`config.mk`:
```
export PLATFORM = ihp-sg13g2
export DESIGN_NAME = blue_motion
export DESIGN_NICKNAME = d
export VERILOG_FILES = /design/src/rtl/game_pkg.sv /design/src/rtl/blue_vmotion.sv /design/src/rtl/blue_motion.sv
export SDC_FILE = /design/constraint.sdc
export NUM_CORES = 1
export LEC_CHECK = 0
export BUFFER_PORTS_ARGS = -buffer_cell sg13g2_buf_2
export CAP_MARGIN = 20
export CORE_AREA = 25 25 141 144
export CTS_CLUSTER_SIZE = 8
export DETAILED_ROUTE_END_ITERATION = 10
export DIE_AREA = 0 0 166 169
export GPL_TIMING_DRIVEN = 0
export MAX_ROUTING_LAYER = Metal4
export PLACE_DENSITY = 0.43
export SYNTH_ARGS = -nofsm -noshare
export SYNTH_HDL_FRONTEND = slang
export SYNTH_SLANG_ARGS = --single-unit
```
`constraint.sdc`:
```
create_clock -name clk -period 2.15 [get_ports clk]
set_clock_uncertainty 0.05 [all_clocks]
set_input_delay 0 -clock clk [delete_from_list [all_inputs] [get_ports clk]]
set_output_delay 0 -clock clk [all_outputs]
set_load 0.01 [all_outputs]
```
`src/rtl/game_pkg.sv`:
```
// Shared definitions for the character motion blocks: vertical state
// encoding, screen/sprite geometry and collision flag bit positions.
package game_pkg;

  typedef enum logic [1:0] {
    ST_GROUND = 2'b00,
    ST_RISE   = 2'b01,
    ST_FALL   = 2'b10
  } vstate_e;

  localparam int SCREEN_W = 640;
  localparam int SCREEN_H = 480;
  localparam int SPRITE_W = 47;
  localparam int SPRITE_H = 41;

  // Largest top-left coordinate that keeps the whole sprite on screen.
  localparam logic [9:0] X_MAX_DEF = 10'(SCREEN_W - SPRITE_W);
  localparam logic [8:0] Y_MAX_DEF = 9'(SCREEN_H - SPRITE_H);

  // Bit positions inside the 4-bit collision vector.
  localparam int COL_DOWN  = 0;
  localparam int COL_UP    = 1;
  localparam int COL_RIGHT = 2;
  localparam int COL_LEFT  = 3;

endpackage

```
`src/rtl/blue_vmotion.sv`:
```
// Vertical motion of the blue character: grounded/rising/falling FSM with
// jump launch, gravity, terminal speed and screen-edge clamping.
module blue_vmotion
  import game_pkg::*;
#(
  parameter logic [8:0] Y_INIT = 9'd300,
  parameter logic [3:0] JUMP_V = 4'd8,
  parameter logic [3:0] GRAV   = 4'd1,
  parameter logic [3:0] V_MAX  = 4'd8,
  parameter logic [8:0] Y_MAX  = Y_MAX_DEF
)(
  input  logic       clk,
  input  logic       rst_n,
  input  logic       i_tick,
  input  logic       i_key_jump,
  input  logic       i_armed,
  input  logic [3:0] i_col,
  output logic [8:0] o_y,
  output logic [1:0] o_state,
  output logic [3:0] o_vy,
  output logic       o_launch
);

  vstate_e     r_state;
  logic [8:0]  r_y;
  logic [3:0]  r_vy;

  logic        w_can_jump;
  logic [9:0]  w_y_up;
  logic [9:0]  w_y_dn;
  logic [4:0]  w_vy_inc;
  logic [3:0]  w_vy_fall;
  logic        w_hit_top;
  logic        w_hit_bot;

  // Jump needs ground contact, a fresh press and headroom.
  assign w_can_jump = (r_state == ST_GROUND) & i_key_jump & i_armed & ~i_col[COL_UP];
  assign o_launch   = i_tick & w_can_jump;

  // 10-bit y math: the borrow out of the subtract flags y < vy, and the
  // extra carry bit lets the downward sum be compared before clamping.
  assign w_y_up    = {1'b0, r_y} - {6'd0, r_vy};
  assign w_y_dn    = {1'b0, r_y} + {6'd0, r_vy};
  assign w_hit_top = w_y_up[9];
  assign w_hit_bot = w_y_dn >= {1'b0, Y_MAX};

  // Gravity with terminal speed while falling.
  assign w_vy_inc  = {1'b0, r_vy} + {1'b0, GRAV};
  assign w_vy_fall = (w_vy_inc > {1'b0, V_MAX}) ? V_MAX : w_vy_inc[3:0];

  // Vertical FSM; everything advances only on frame ticks.
  always_ff @(posedge clk or negedge rst_n) begin
    if (!rst_n) begin
      r_state <= ST_FALL;
      r_y     <= Y_INIT;
      r_vy    <= '0;
    end else if (i_tick) begin
      case (r_state)
        ST_GROUND: begin
          if (w_can_jump) begin
            r_state <= ST_RISE;
            r_vy    <= JUMP_V;
          end else if (!i_col[COL_DOWN]) begin
            // Walked off a ledge: start falling from rest.
            r_state <= ST_FALL;
            r_vy    <= '0;
          end
        end
        ST_RISE: begin
          if (i_col[COL_UP] || (r_vy == '0)) begin
            r_state <= ST_FALL;
            r_vy    <= '0;
          end else if (w_hit_top) begin
            r_y     <= '0;
            r_state <= ST_FALL;
            r_vy    <= '0;
          end else begin
            r_y  <= w_y_up[8:0];
            r_vy <= r_vy - GRAV;
          end
        end
        ST_FALL: begin
          // Floor contact takes priority over any head flag.
          if (i_col[COL_DOWN]) begin
            r_state <= ST_GROUND;
            r_vy    <= '0;
          end else if (w_hit_bot) begin
            r_y     <= Y_MAX;
            r_state <= ST_GROUND;
            r_vy    <= '0;
          end else begin
            r_y  <= w_y_dn[8:0];
            r_vy <= w_vy_fall;
          end
        end
        default: begin
          r_state <= ST_FALL;
          r_vy    <= '0;
        end
      endcase
    end
  end

  assign o_y     = r_y;
  assign o_state = r_state;
  assign o_vy    = r_vy;

endmodule

```
`src/rtl/blue_motion.sv`:
```
// Blue character motion controller: horizontal walking with wall and
// screen-edge limits, jump arming, and the vertical FSM sub-block.
module blue_motion
  import game_pkg::*;
#(
  parameter logic [9:0] X_INIT = 10'd100,
  parameter logic [8:0] Y_INIT = 9'd300,
  parameter logic [9:0] STEP_X = 10'd2,
  parameter logic [3:0] JUMP_V = 4'd8,
  parameter logic [3:0] GRAV   = 4'd1,
  parameter logic [3:0] V_MAX  = 4'd8,
  parameter logic [9:0] X_MAX  = X_MAX_DEF,
  parameter logic [8:0] Y_MAX  = Y_MAX_DEF
)(
  input  logic       clk,
  input  logic       rst_n,
  input  logic       tick,
  input  logic       key_left,
  input  logic       key_right,
  input  logic       key_jump,
  input  logic [3:0] is_Collision,
  output logic [9:0] x_blue,
  output logic [8:0] y_blue,
  output logic [1:0] state,
  output logic [3:0] vy
);

  logic [9:0]  r_x;
  logic        r_armed;

  logic        w_go_left;
  logic        w_go_right;
  logic [10:0] w_x_left;
  logic [10:0] w_x_right;
  logic        w_launch;

  // Exactly one direction key, and that side not blocked.
  assign w_go_left  = key_left & ~key_right & ~is_Collision[COL_LEFT];
  assign w_go_right = key_right & ~key_left & ~is_Collision[COL_RIGHT];

  // 11-bit x math so underflow (borrow bit) and overrun are visible.
  assign w_x_left  = {1'b0, r_x} - {1'b0, STEP_X};
  assign w_x_right = {1'b0, r_x} + {1'b0, STEP_X};

  // Horizontal position, saturating at both screen edges.
  always_ff @(posedge clk or negedge rst_n) begin
    if (!rst_n) begin
      r_x <= X_INIT;
    end else if (tick) begin
      if (w_go_left) begin
        r_x <= w_x_left[10] ? 10'd0 : w_x_left[9:0];
      end else if (w_go_right) begin
        r_x <= (w_x_right > {1'b0, X_MAX}) ? X_MAX : w_x_right[9:0];
      end
    end
  end

  // Jump arming: a release re-arms, a launch consumes the arm, so a held
  // key yields only one jump.
  always_ff @(posedge clk or negedge rst_n) begin
    if (!rst_n) begin
      r_armed <= 1'b0;
    end else if (tick) begin
      if (w_launch)       r_armed <= 1'b0;
      else if (!key_jump) r_armed <= 1'b1;
    end
  end

  blue_vmotion #(
    .Y_INIT (Y_INIT),
    .JUMP_V (JUMP_V),
    .GRAV   (GRAV),
    .V_MAX  (V_MAX),
    .Y_MAX  (Y_MAX)
  ) u_vmotion (
    .clk        (clk),
    .rst_n      (rst_n),
    .i_tick     (tick),
    .i_key_jump (key_jump),
    .i_armed    (r_armed),
    .i_col      (is_Collision),
    .o_y        (y_blue),
    .o_state    (state),
    .o_vy       (vy),
    .o_launch   (w_launch)
  );

  assign x_blue = r_x;

endmodule

```
==> results of run 1 <==
[synthesized netlist by cell type, types with 4 or more instances]
master | number | area (um^2)
nor2b_1 | 8 | 72.6
o21ai_1 | 46 | 417
nor3_1 | 19 | 172
nand3b_1 | 4 | 50.8
nor2_1 | 27 | 196
dfrbpq_1 | 26 | 1270
nand3_1 | 11 | 99.8
xnor2_1 | 6 | 87.1
a22oi_1 | 10 | 108
nand2b_1 | 7 | 63.5
buf_1 | 12 | 87.1
nand2_1 | 24 | 174
or3_1 | 4 | 50.8
a21oi_1 | 31 | 281
a221oi_1 | 11 | 160
or2_1 | 5 | 45.4
a21o_1 | 11 | 140
and2_1 | 9 | 81.6
inv_1 | 22 | 120
[metrics by stage]
| stage | std cells | worst slack (ps) | hold WS, ps | utilization, % |
|---|---|---|---|---|
| detailed placement | 364 | 118 | 167 | 32.5 |
| CTS | 374 | 93.5 | 2.87 | 33.4 |
| global route | 378 | 5.56 | 21.3 | 33.7 |
| global placement | 343 | 285 | 192 | 31.3 |
| finish | 378 | 158 | 12.0 | 33.7 |
| floorplan | 310 | 686 | 47.0 | - |
[critical path, delay by kind of cell (launching register included)]
family                 cells  cell delay [ps]
AND/OR/NAND/NOR            2              350
flip-flops                 1              200
buffers and inverters      2              210
AO/OA/AOI/OAI              5             1050
[flip-flops by register name (all words and copies together), names as in the netlist]
name and flops:
u_vmotion.o_vy 4, r_armed 1, x_blue 10, u_vmotion.o_y 9
u_vmotion.o_state 2
[cell type report]
class                   instances  area, um^2  share of cell area, %
plain buffers                  14         125                   2.75
inverters                      22         120                   2.63
multi-input cells             248        2410                   53.1
flip-flops and latches         26        1270                   28.0
clock buffers                   5        72.6                   1.60
repair buffers                 61         532                   11.7
clock inverters                 2        10.9                  0.240
[routing by layer]
metal | share of wire (%) | up-vias | GRT usage [%]
Metal1 | - | 1264 | -
Metal2 | 53 | 1160 | 12.5
Metal3 | 45 | 63 | 7.94
Metal4 | 2.5 | 0 | 0
Metal5 | 0 | - | -
[logic make-up after synthesis]
logic type             after synthesis
AO/OA/AOI/OAI                      109
XOR/XNOR                             8
buffers and inverters               36
flip-flops                          26
multiplexers                         3
AND/OR/NAND/NOR                    128
[worst paths after layout]
check | slack [ps] | endpoint | cells after the start
setup / recovery | 160 | u_vmotion.o_y[2]$_DFFE_PN1P_ | 9
setup reg to reg | 160 | u_vmotion.o_y[2]$_DFFE_PN1P_ | 9
hold / removal | 10 | u_vmotion.o_state[1]$_DFFE_PN1P_ | 3
min in group asynchronous | 300 | u_vmotion.o_y[8]$_DFFE_PN1P_ | 3
hold reg to reg | 260 | x_blue[0]$_DFFE_PN0P_ | 1
max in group asynchronous | 1610 | u_vmotion.o_y[3]$_DFFE_PN1P_ | 3
[repair_timing]
item / in CTS / in global routing
setup buffers: 0 / 4
endpoints found under the setup margin: 0 / 2
endpoints found under the hold margin: 2 / 0
hold buffers: 3 / 0
[power groups by stage]
stage | Sequential (W) | Clock [W] | Combinational [W]
floorplan | 0.000973 | 0 | 0.000725
global placement | 0.000987 | 0 | 0.00104
detailed placement | 0.000980 | 0 | 0.00108
CTS | 0.000971 | 0.000219 | 0.00109
global route | 0.000994 | 0.000237 | 0.00124
finish | 0.000970 | 0.000208 | 0.00110
==> results.txt, run 1 <==
----------------------------------------------------
[Run status]
  Outcome ... completed

[Place]
  Final RePlAce weighted congestion ... roughly 0.6
  Placed instance area ... 4380 um^2
  Total half-perimeter wirelength after legalization and detailed placement ... between 8000 and 9000 um
  Port Buffer Count ... 33

[Run]
  Max capacitance violation total ... 0

[Finish]
  Total non-filler cell area in the finished layout ... around 4500 um^2
  Leading cell types in the layout, fill and taps excluded ... o21ai_1 (46), buf_1 (36), buf_2 (34)
  Final net count ... just under 400
  Share of cells above drive strength 1 ... 11.1%
  Area added between synthesis and finish ... 15.7%
  Antenna fix cells ... 0
  Fill count ... approximately 940
  Most common cell after layout, fill and taps aside ... o21ai_1

[CTS]
  CTS H-tree lvls ... 2
  Worst-skew pair later-pin latency ... roughly 200 ps
  Root buffer cell ... buf_4
  TritonCTS clock tree ... done
  Number of buffers created by CTS ... 5
  Clk slew on worst S/H paths ... ~60 ps
  Maximum buffer depth of the clock tree ... 2
  Number of gates resized after CTS ... 0
  Clock sink count ... 26

[Yosys]
  Number of library cell types mapped by synthesis ... 29
  Portion of the post-synthesis area used by sequential elements ... 32.4%
  Compound-gate portion of the synthesized area ... 28.2%
  Portion of netlist area occupied by mux cells ... under 10%
  Ys flop type ... dfrbpq_1
  Synthesis Warnings ... 1
  Gate count after technology mapping ... between 300 and 400
  Summed instance area of the synthesized netlist ... 3930 um^2
  Xor-xnor portion of the synthesized cell area ... 2.96%
  Number of storage elements in the synthesis netlist ... 26
  Net count after synthesis ... 320
  Combinational family with the most area after synthesis ... simple AND/OR/NAND/NOR gates
  Mean cell area of the mapped netlist ... between 10 and 15 um^2
  Post-synthesis share of cell area spent on and, or, nand and nor gates ... 28.9%

[Power]
  Switching power share of the total ... about two fifths
  Net load switching power ... between 0.0008 and 0.0009 W
  Combinational share of power ... about half
  Maximum vdd ir drop ... ~5700 uV
  Power per cell area ... ~500 nW/um^2
  Overall power ... approximately 0.0023 W
  Internal power of the cells ... approximately 0.0014 W
  Proportion of power drawn by flip-flops and latches ... between 40% and 50%
  Clk network pwr share ... 9.1%
  Static power due to leakage ... approximately 570 nW

[Route]
  Antenna violation net count after detailed routing ... 0
  Final routed wire length divided by cell count ... approximately 27 um
  Wirelength, routed ... just over 10,000 um
  DR DRC count ... 0
  Via/cell ratio ... approximately 6.6
  Post-route Metal2 wirelength ... 5370 um
  Vias after detailed routing ... around 2.5k
  Starting DRT DRC Count ... approximately 150
  Count of TritonRoute iterations in the first routing pass ... 4
  Total Metal4 wirelength after detailed routing ... around 250 um
  Detailed-routed wire length on Metal3 ... between 4000 and 5000 um

[Setup path]
  Critical path start-end classification ... reg2reg
  Critical path cell sequence ... buf_8 -> buf_1 -> a21o_1 -> a221oi_1 -> nor3_2 -> o21ai_1 -> a21oi_1 -> or4_1 -> o21ai_1
  Endpoint required time on the critical path ... 2170 ps
  Slowest library cell on the worst path ... a221oi_1
  Top fanout value on the critical path ... 8
  Type of element launching the critical path ... register
  Arrival time worst endpoint ... 2010 ps
  Type of element capturing the critical path ... register
  Most numerous cell on the critical path ... o21ai_1
  Crit-path max cell delay ... ~320 ps
  Reg-to-reg startpoint ... u_vmotion.o_vy[0]$_DFFE_PN0P_
  Crit path from ... u_vmotion.o_vy[0]$_DFFE_PN0P_

[Die]
  Area of the core ... approximately 13,000 um^2
  Starting density of the core ... just under 30%
  # IOs ... 35
  Row count ... 31
  Well-tap cell count ... 0
  Die extent in y ... 169 um
  Area enclosed by the die boundary ... 28,100 um^2
  Die W ... around 170 um

[GRT]
  Largest net degree at the start of global routing ... 9
  First-pass GRT wire length ... 16,300 um
  Initial antenna violation count ... 0
  Grt total ovfl ... 0
  Number of global-route vias before repair ... 2,465
  GRT Total Usage ... 6.93%

[STA]
  Max frequency ... 0.502 GHz
  Hold Violations, Final ... 0
  Worst Max-Slew Pin Slew ... around 370 ps
  Setup repair after global routing missed its margin ... false
  Final critical-path required period ... between 1500 and 2000 ps
  Final clock period utilization by the worst path ... between 90% and 100%
  Number of failing setup endpoints in the final timing report ... 0
  Final slew viol count ... 0
  Total Negative Setup Slacks ... 0 ps
  Number of max-fanout violations in the final report ... 0
  Remaining max-slew budget at the tightest pin ... a little under nine tenths

[Min path]
  Hold path startpoint ... is_Collision[0]
  Hold WC Path Type ... in2reg

----------------------------------------------------
Note: power is estimated with default switching activity, not from simulation.
==> inputs of run 2 (changes only) <==
--- a/config.mk
+++ b/config.mk
@@ -13,7 +13,7 @@
 export DIE_AREA = 0 0 166 169
 export GPL_TIMING_DRIVEN = 0
 export MAX_ROUTING_LAYER = Metal4
-export PLACE_DENSITY = 0.43
+export PLACE_DENSITY_LB_ADDON = 0.2
 export SYNTH_ARGS = -nofsm -noshare
 export SYNTH_HDL_FRONTEND = slang
 export SYNTH_SLANG_ARGS = --single-unit
==> run 2 against run 1 <==
Effect of this change:
- core utilization hardly changed
- setup slack better by 66 ps
- total power is 0.91% lower
- largest power group unchanged
- highest routed layer unchanged
==> results.txt, run 2 (synthesis results as in run 1) <==
----------------------------------------------------
[Die]
  # IOs ... 35 (unchanged)
  Well-tap cell count ... 0 (unchanged)
  Starting density of the core ... 29.1% (unchanged)
  Row count ... 31 (unchanged)
  Die extent in y ... 169 um (unchanged)
  Area of the core ... 13,500 um^2 (unchanged)
  Die W ... 166 um (unchanged)
  Area enclosed by the die boundary ... 28,100 um^2 (unchanged)

[Route]
  Count of TritonRoute iterations in the first routing pass ... 4 (unchanged)
  Via/cell ratio ... 6.36 (-3.3%)
  DR DRC count ... 0 (unchanged)
  Starting DRT DRC Count ... 149 (-2.6%)
  Antenna violation net count after detailed routing ... 0 (unchanged)
  Wirelength, routed ... 9490 um (-6.6%)
  Final routed wire length divided by cell count ... 25.2 um (-6.3%)
  Vias after detailed routing ... 2,399 (-3.5%)

[Place]
  Worst-case setup slack after placement ... 152 ps (+34.9 ps)
  Total half-perimeter wirelength after legalization and detailed placement ... 7560 um (-6.1%)
  Final RePlAce weighted congestion ... 0.592 (-1.5%)
  DP Cell Count ... 364 (unchanged)
  Port Buffer Count ... 33 (unchanged)

[Finish]
  Final net count ... 387 (-0.26%)
  Share of cells above drive strength 1 ... 11.1% (+0.029 points)
  Most common cell after layout, fill and taps aside ... o21ai_1
  Fill count ... 942 (+0.43%)
  Leading cell types in the layout, fill and taps excluded ... o21ai_1 (46), buf_1 (34), buf_2 (34)
  Final Instance Count excl. Fillers ... 377 (-0.26%)
  Area added between synthesis and finish ... 15.7% (about the same)
  Antenna fix cells ... 0 (unchanged)
  Number of flip-flops under the largest register name ... 10 (unchanged)

[CTS]
  TritonCTS clock tree ... done
  Clk slew on worst S/H paths ... 50 ps (about the same)
  Worst-skew pair later-pin latency ... 200 ps (about the same)
  Maximum buffer depth of the clock tree ... 2 (unchanged)
  Number of buffers created by CTS ... 5 (unchanged)
  Root buffer cell ... buf_4
  Clock sink count ... 26 (unchanged)
  CTS H-tree lvls ... 2 (unchanged)

[Power]
  Switching power share of the total ... 37.9% (-0.45 points)
  Static power due to leakage ... 569 nW (-0.52%)
  Clk network pwr share ... 9.0% (about the same)
  Proportion of power drawn by flip-flops and latches ... 42.9% (+0.4 points)
  Net load switching power ... 0.000857 W (-2.1%)
  Maximum vdd ir drop ... 5310 uV (-7.0%)
  Power per cell area ... 497 nW/um^2 (-0.95%)
  Combinational share of power ... 48.1% (-0.3 points)
  Internal power of the cells ... 0.00140 W (-0.19%)

[GRT]
  Grt total ovfl ... 0 (unchanged)
  Global routing usage on Metal2 ... 11.8% (-0.69 points)
  Number of global-route vias before repair ... 2,386 (-3.2%)
  First-pass GRT wire length ... 15,300 um (-6.2%)
  Metal3 Use GR ... 7.25% (-0.68 points)
  GRT Total Usage ... 6.45% (-0.48 points)
  Largest net degree at the start of global routing ... 9 (unchanged)
  Metal4 Resource Use GR ... 0% (unchanged)
  Busiest layer in global routing ... Metal2
  Initial antenna violation count ... 0 (unchanged)

[STA]
  Worst Max-Slew Pin Slew ... 392 ps (+21.1 ps)
  Remaining max-slew budget at the tightest pin ... 84.4% (-0.84 points)
  Number of failing setup endpoints in the final timing report ... 0 (unchanged)
  Final clock period utilization by the worst path ... 89.6% (-3.1 points)
  Hold Violations, Final ... 0 (unchanged)
  Final critical-path required period ... 1930 ps (-65.9 ps)
  Setup repair after global routing missed its margin ... false
  Setup WS post-layout ... 224 ps (+65.9 ps)
  Number of max-fanout violations in the final report ... 0 (unchanged)
  Max frequency ... 0.519 GHz (+3.4%)
  Final slew viol count ... 0 (unchanged)
  Total Negative Setup Slacks ... 0 ps (unchanged)

[Setup path]
  Crit path from ... u_vmotion.o_vy[0]$_DFFE_PN0P_
  R2r worst-path depth ... 9 (unchanged)
  Reg-to-reg setup timing slack ... 220 ps (+70 ps)
  Reg-to-reg startpoint ... u_vmotion.o_vy[0]$_DFFE_PN0P_
  Top fanout value on the critical path ... 8 (unchanged)
  Critical path start-end classification ... reg2reg
  Critical R2R Capture ... u_vmotion.o_y[2]$_DFFE_PN1P_
  Type of element launching the critical path ... register
  Arrival time worst endpoint ... 1940 ps (-70 ps)
  Type of element capturing the critical path ... register
  Endpoint required time on the critical path ... 2170 ps (about the same)

[Min path]
  Hold path startpoint ... is_Collision[1]
  Worst Hold Path Cells ... 4 (+1)
  Hold WC Path Type ... in2reg
  Hold-critical path endpoint ... r_armed$_DFFE_PN0P_

[Run]
  Max capacitance violation total ... 0 (unchanged)

[Run status]
  Outcome ... completed

----------------------------------------------------
## run 2: how the worst max path moves through the flow
| stage | to |
|---|---|
| 4_1_cts | u_vmotion.o_vy[2]$_DFFE_PN0P_ |
| 2_1_floorplan | u_vmotion.o_vy[2]$_DFFE_PN0P_ |
| 5_1_grt | u_vmotion.o_y[2]$_DFFE_PN1P_ |
| 6_report | u_vmotion.o_y[2]$_DFFE_PN1P_ |
| 3_5_place_dp | u_vmotion.o_vy[2]$_DFFE_PN0P_ |
| 3_3_place_gp | u_vmotion.o_vy[2]$_DFFE_PN0P_ |
## run 2: per-stage QoR
| step | total power [W] | util, % | cell area, um^2 | hold WS [ps] |
|---|---|---|---|---|
| 2_1_floorplan | 0.00170 | - | 3930 | 47.0 |
| 3_3_place_gp | 0.00202 | 31.3 | 4230 | 193 |
| 3_5_place_dp | 0.00206 | 32.5 | 4380 | 153 |
| 4_1_cts | 0.00227 | 33.6 | 4530 | 42.1 |
| 5_1_grt | 0.00245 | 33.7 | 4550 | 53.8 |
| 6_report | 0.00226 | 33.7 | 4550 | 47.5 |
## run 2: worst max-delay path, cell delays in order, from the launching register on
cell and delay (ps):
dfrbpq_1 200, buf_8 80, buf_1 140, a21o_1 140
a221oi_1 310, nor3_2 110, o21ai_1 260, a21oi_1 230
or4_1 240, o21ai_1 40
## run 2: power groups by stage
stage | clock, W | sequential, W | combinational [W]
6_report | 0.000204 | 0.000970 | 0.00109
5_1_grt | 0.000234 | 0.000994 | 0.00122
4_1_cts | 0.000215 | 0.000971 | 0.00109
3_5_place_dp | 0 | 0.000979 | 0.00108
3_3_place_gp | 0 | 0.000985 | 0.00103
2_1_floorplan | 0 | 0.000973 | 0.000725
## run 2: repair_timing
| action | in CTS | in global routing |
|---|---|---|
| endpoints found under the hold margin | 3 | 0 |
| setup endpoints to repair | 0 | 2 |
| hold buffers | 4 | 0 |
| setup buffers | 0 | 2 |
| resized for setup | 0 | 0 |
## run 2: final cells by class
cell class                      count  area, um^2  area share [%]
Multi-Input combinational cell    248        2410            53.0
Sequential cell                    26        1270            28.0
Timing Repair Buffer               60         533            11.7
Inverter                           22         120            2.63
Buffer                             14         125            2.75
Clock buffer                        5        72.6            1.60
Clock inverter                      2        10.9           0.239
## run 2: layer usage
layer / share of wire, % / wire length (um)
Metal3: 45 / 4270
Metal5: 0 / 0
Metal4: 1.8 / 172
Metal2: 53 / 5050
==> inputs of run 3 (changes only) <==
--- a/config.mk
+++ b/config.mk
@@ -7,13 +7,14 @@
 export LEC_CHECK = 0
 export BUFFER_PORTS_ARGS = -buffer_cell sg13g2_buf_2
 export CAP_MARGIN = 20
-export CORE_AREA = 25 25 141 144
+export CORE_AREA = 25 25 126 129
 export CTS_CLUSTER_SIZE = 8
 export DETAILED_ROUTE_END_ITERATION = 10
-export DIE_AREA = 0 0 166 169
+export DIE_AREA = 0 0 151 154
 export GPL_TIMING_DRIVEN = 0
 export MAX_ROUTING_LAYER = Metal4
 export PLACE_DENSITY_LB_ADDON = 0.2
+export RECOVER_POWER = 50
 export SYNTH_ARGS = -nofsm -noshare
 export SYNTH_HDL_FRONTEND = slang
 export SYNTH_SLANG_ARGS = --single-unit
==> run 3 against run 2 <==
Effect of this change:
- total power down 0.92%
- worst hold slack got worse by 34 ps
- sequential cell count unchanged
- global-route usage grew 1.3 points
- critical path depth did not move
- setup slack better by 23 ps
- critical path type unchanged
- combinational power is essentially flat
- largest power group unchanged
- design area is 0.52% lower
==> results.txt, run 3 (synthesis results as in run 1) <==
----------------------------------------------------
[STA]
  Final clock period utilization by the worst path ... 88.5% (-1.1 points)
  Remaining max-slew budget at the tightest pin ... 85.2% (+0.86 points)
  Final critical-path required period ... 1900 ps (-22.7 ps)
  Final slew viol count ... 0 (unchanged)
  Total Negative Setup Slacks ... 0 ps (unchanged)
  Worst Max-Slew Pin Slew ... 371 ps (-21.5 ps)
  Final worst hold slack ... 13.9 ps (-33.6 ps)
  Number of max-fanout violations in the final report ... 0 (unchanged)
  Hold Violations, Final ... 0 (unchanged)
  Setup repair after global routing missed its margin ... false
  Number of failing setup endpoints in the final timing report ... 0 (unchanged)
  Setup WS post-layout ... 247 ps (+22.7 ps)
  Max frequency ... 0.525 GHz (+1.2%)

[Die]
  Row count ... 27 (-13%)
  Well-tap cell count ... 0 (unchanged)
  Die extent in y ... 154 um (-8.9%)
  Area enclosed by the die boundary ... 23,300 um^2 (-17%)
  # IOs ... 35 (unchanged)
  Die W ... 151 um (-9.0%)
  Area of the core ... 10,200 um^2 (-24%)
  Starting density of the core ... 38.4% (+9.3 points)

[Setup path]
  Reg-to-reg setup timing slack ... 250 ps (+20 ps)
  Critical R2R Capture ... u_vmotion.o_y[2]$_DFFE_PN1P_
  Type of element launching the critical path ... register
  Top fanout value on the critical path ... 8 (unchanged)
  Arrival time worst endpoint ... 1930 ps (about the same)
  Crit-path max cell delay ... 310 ps (about the same)
  Critical path cell sequence ... buf_8 -> buf_1 -> a21o_1 -> a221oi_1 -> nor3_2 -> o21ai_1 -> a21oi_1 -> or4_1 -> o21ai_1
  Type of element capturing the critical path ... register
  R2r worst-path depth ... 9 (unchanged)
  Slowest library cell on the worst path ... a221oi_1
  Critical path start-end classification ... reg2reg
  Most numerous cell on the critical path ... o21ai_1
  Reg-to-reg startpoint ... u_vmotion.o_vy[0]$_DFFE_PN0P_
  Endpoint required time on the critical path ... 2170 ps (about the same)

[Finish]
  Area added between synthesis and finish ... 15.1%
  Antenna fix cells ... 0 (unchanged)
  Share of cells above drive strength 1 ... 7.94% (-3.2 points)
  Number of flip-flops under the largest register name ... 10 (unchanged)
  Leading cell types in the layout, fill and taps excluded ... buf_1 (48), o21ai_1 (46), a21oi_1 (31)
  Most common cell after layout, fill and taps aside ... buf_1
  Final net count ... 388 (+0.26%)

[Min path]
  Hold path startpoint ... is_Collision[0]
  Hold-critical path endpoint ... u_vmotion.o_state[1]$_DFFE_PN1P_
  Hold WC Path Type ... in2reg
  Worst Hold Path Cells ... 3 (-1)

[CTS]
  Maximum buffer depth of the clock tree ... 2 (unchanged)
  Root buffer cell ... buf_4
  Clk slew on worst S/H paths ... 50 ps (about the same)
  Worst-skew pair later-pin latency ... 200 ps (about the same)
  TritonCTS clock tree ... done
  Number of gates resized after CTS ... 0 (unchanged)
  Number of buffers created by CTS ... 5 (unchanged)
  CTS H-tree lvls ... 2 (unchanged)
  Clock sink count ... 26 (unchanged)

[GRT]
  Global routing usage on Metal2 ... 14.1% (+2.3 points)
  Busiest layer in global routing ... Metal2
  GRT Total Usage ... 7.77% (+1.3 points)
  Initial antenna violation count ... 0 (unchanged)
  Metal4 Resource Use GR ... 0.117% (+0.12 points)
  First-pass GRT wire length ... 15,000 um (-1.7%)
  Metal3 Use GR ... 8.79% (+1.5 points)
  Number of global-route vias before repair ... 2,344 (-1.8%)
  Largest net degree at the start of global routing ... 9 (unchanged)
  Grt total ovfl ... 0 (unchanged)

[Place]
  Final RePlAce weighted congestion ... 0.598 (+1.1%)
  Total half-perimeter wirelength after legalization and detailed placement ... 7430 um (-1.6%)
  Worst-case setup slack after placement ... 179 ps (+26.3 ps)
  Port Buffer Count ... 33 (unchanged)

[Route]
  DR DRC count ... 0 (unchanged)
  Via/cell ratio ... 6.51 (+2.2%)
  Wirelength, routed ... 9320 um (-1.9%)
  Final routed wire length divided by cell count ... 24.6 um (-2.1%)
  Vias after detailed routing ... 2,459 (+2.5%)
  Starting DRT DRC Count ... 173 (+16%)
  Count of TritonRoute iterations in the first routing pass ... 4 (unchanged)
  Antenna violation net count after detailed routing ... 0 (unchanged)

[Run]
  Max capacitance violation total ... 0 (unchanged)

[Power]
  Overall power ... 0.00224 W (-0.92%)
  Maximum vdd ir drop ... 3980 uV (-25%)
  Power per cell area ... 495 nW/um^2 (-0.40%)
  Static power due to leakage ... 366 nW (-36%)

[Run status]
  Outcome ... completed

----------------------------------------------------
run 3: cell count changes in the layout (fill, tap and decap cells not counted):
cell           change
buf_2             -12
dlygate4sd3_1      -1
buf_1             +14
run 3: how the worst max path moves through the flow:
stage	startpoint	endpoint
after floorplan	u_vmotion.o_vy[1]$_DFFE_PN0P_	u_vmotion.o_vy[2]$_DFFE_PN0P_
after global placement	u_vmotion.o_vy[1]$_DFFE_PN0P_	u_vmotion.o_vy[2]$_DFFE_PN0P_
after detailed placement	u_vmotion.o_vy[0]$_DFFE_PN0P_	u_vmotion.o_vy[2]$_DFFE_PN0P_
after CTS	u_vmotion.o_vy[0]$_DFFE_PN0P_	u_vmotion.o_vy[2]$_DFFE_PN0P_
after global routing	u_vmotion.o_vy[0]$_DFFE_PN0P_	u_vmotion.o_y[2]$_DFFE_PN1P_
final	u_vmotion.o_vy[0]$_DFFE_PN0P_	u_vmotion.o_y[2]$_DFFE_PN1P_
run 3: power by group:
group	internal, W	switching [W]	total, W
Clock	0.0000890	0.000110	0.000199
Sequential	0.000850	0.000117	0.000967
Combinational	0.000454	0.000619	0.00107
Total	0.00139	0.000846	0.00224
run 3: critical path: cells and delay by family, from the launching register on:
kind / cells / cell delay (ps)
buffers and inverters: 2 / 210
AO/OA/AOI/OAI: 5 / 960
AND/OR/NAND/NOR: 2 / 340
flip-flops: 1 / 200
run 3: area by class of cell:
| class | count | area (um^2) |
|---|---|---|
| Clock inverter | 2 | 10.9 |
| Buffer | 14 | 125 |
| Timing Repair Buffer | 61 | 510 |
| Sequential cell | 26 | 1270 |
| Fill cell | 691 | 5720 |
| Multi-Input combinational cell | 248 | 2410 |
| Clock buffer | 5 | 72.6 |
| Inverter | 22 | 120 |
run 3: per-stage QoR:
stage,utilization (%),area [um^2],std cells
after floorplan,-,3930,310
after global placement,41.3,4230,343
after detailed placement,42.8,4380,364
after CTS,44.1,4510,374
after global routing,44.2,4520,378
final,44.2,4520,378
run 3: per-layer routing:
layer	vias up	routed length, um
Metal5	-	0
Metal1	1261	-
Metal3	85	4160
Metal2	1113	4610
Metal4	0	554
run 3: what timing repair did:
item | in CTS | in global routing
endpoints found under the hold margin | 2 | 0
hold buffers | 3 | 0
setup endpoints to repair | 0 | 2
setup buffers | 0 | 4
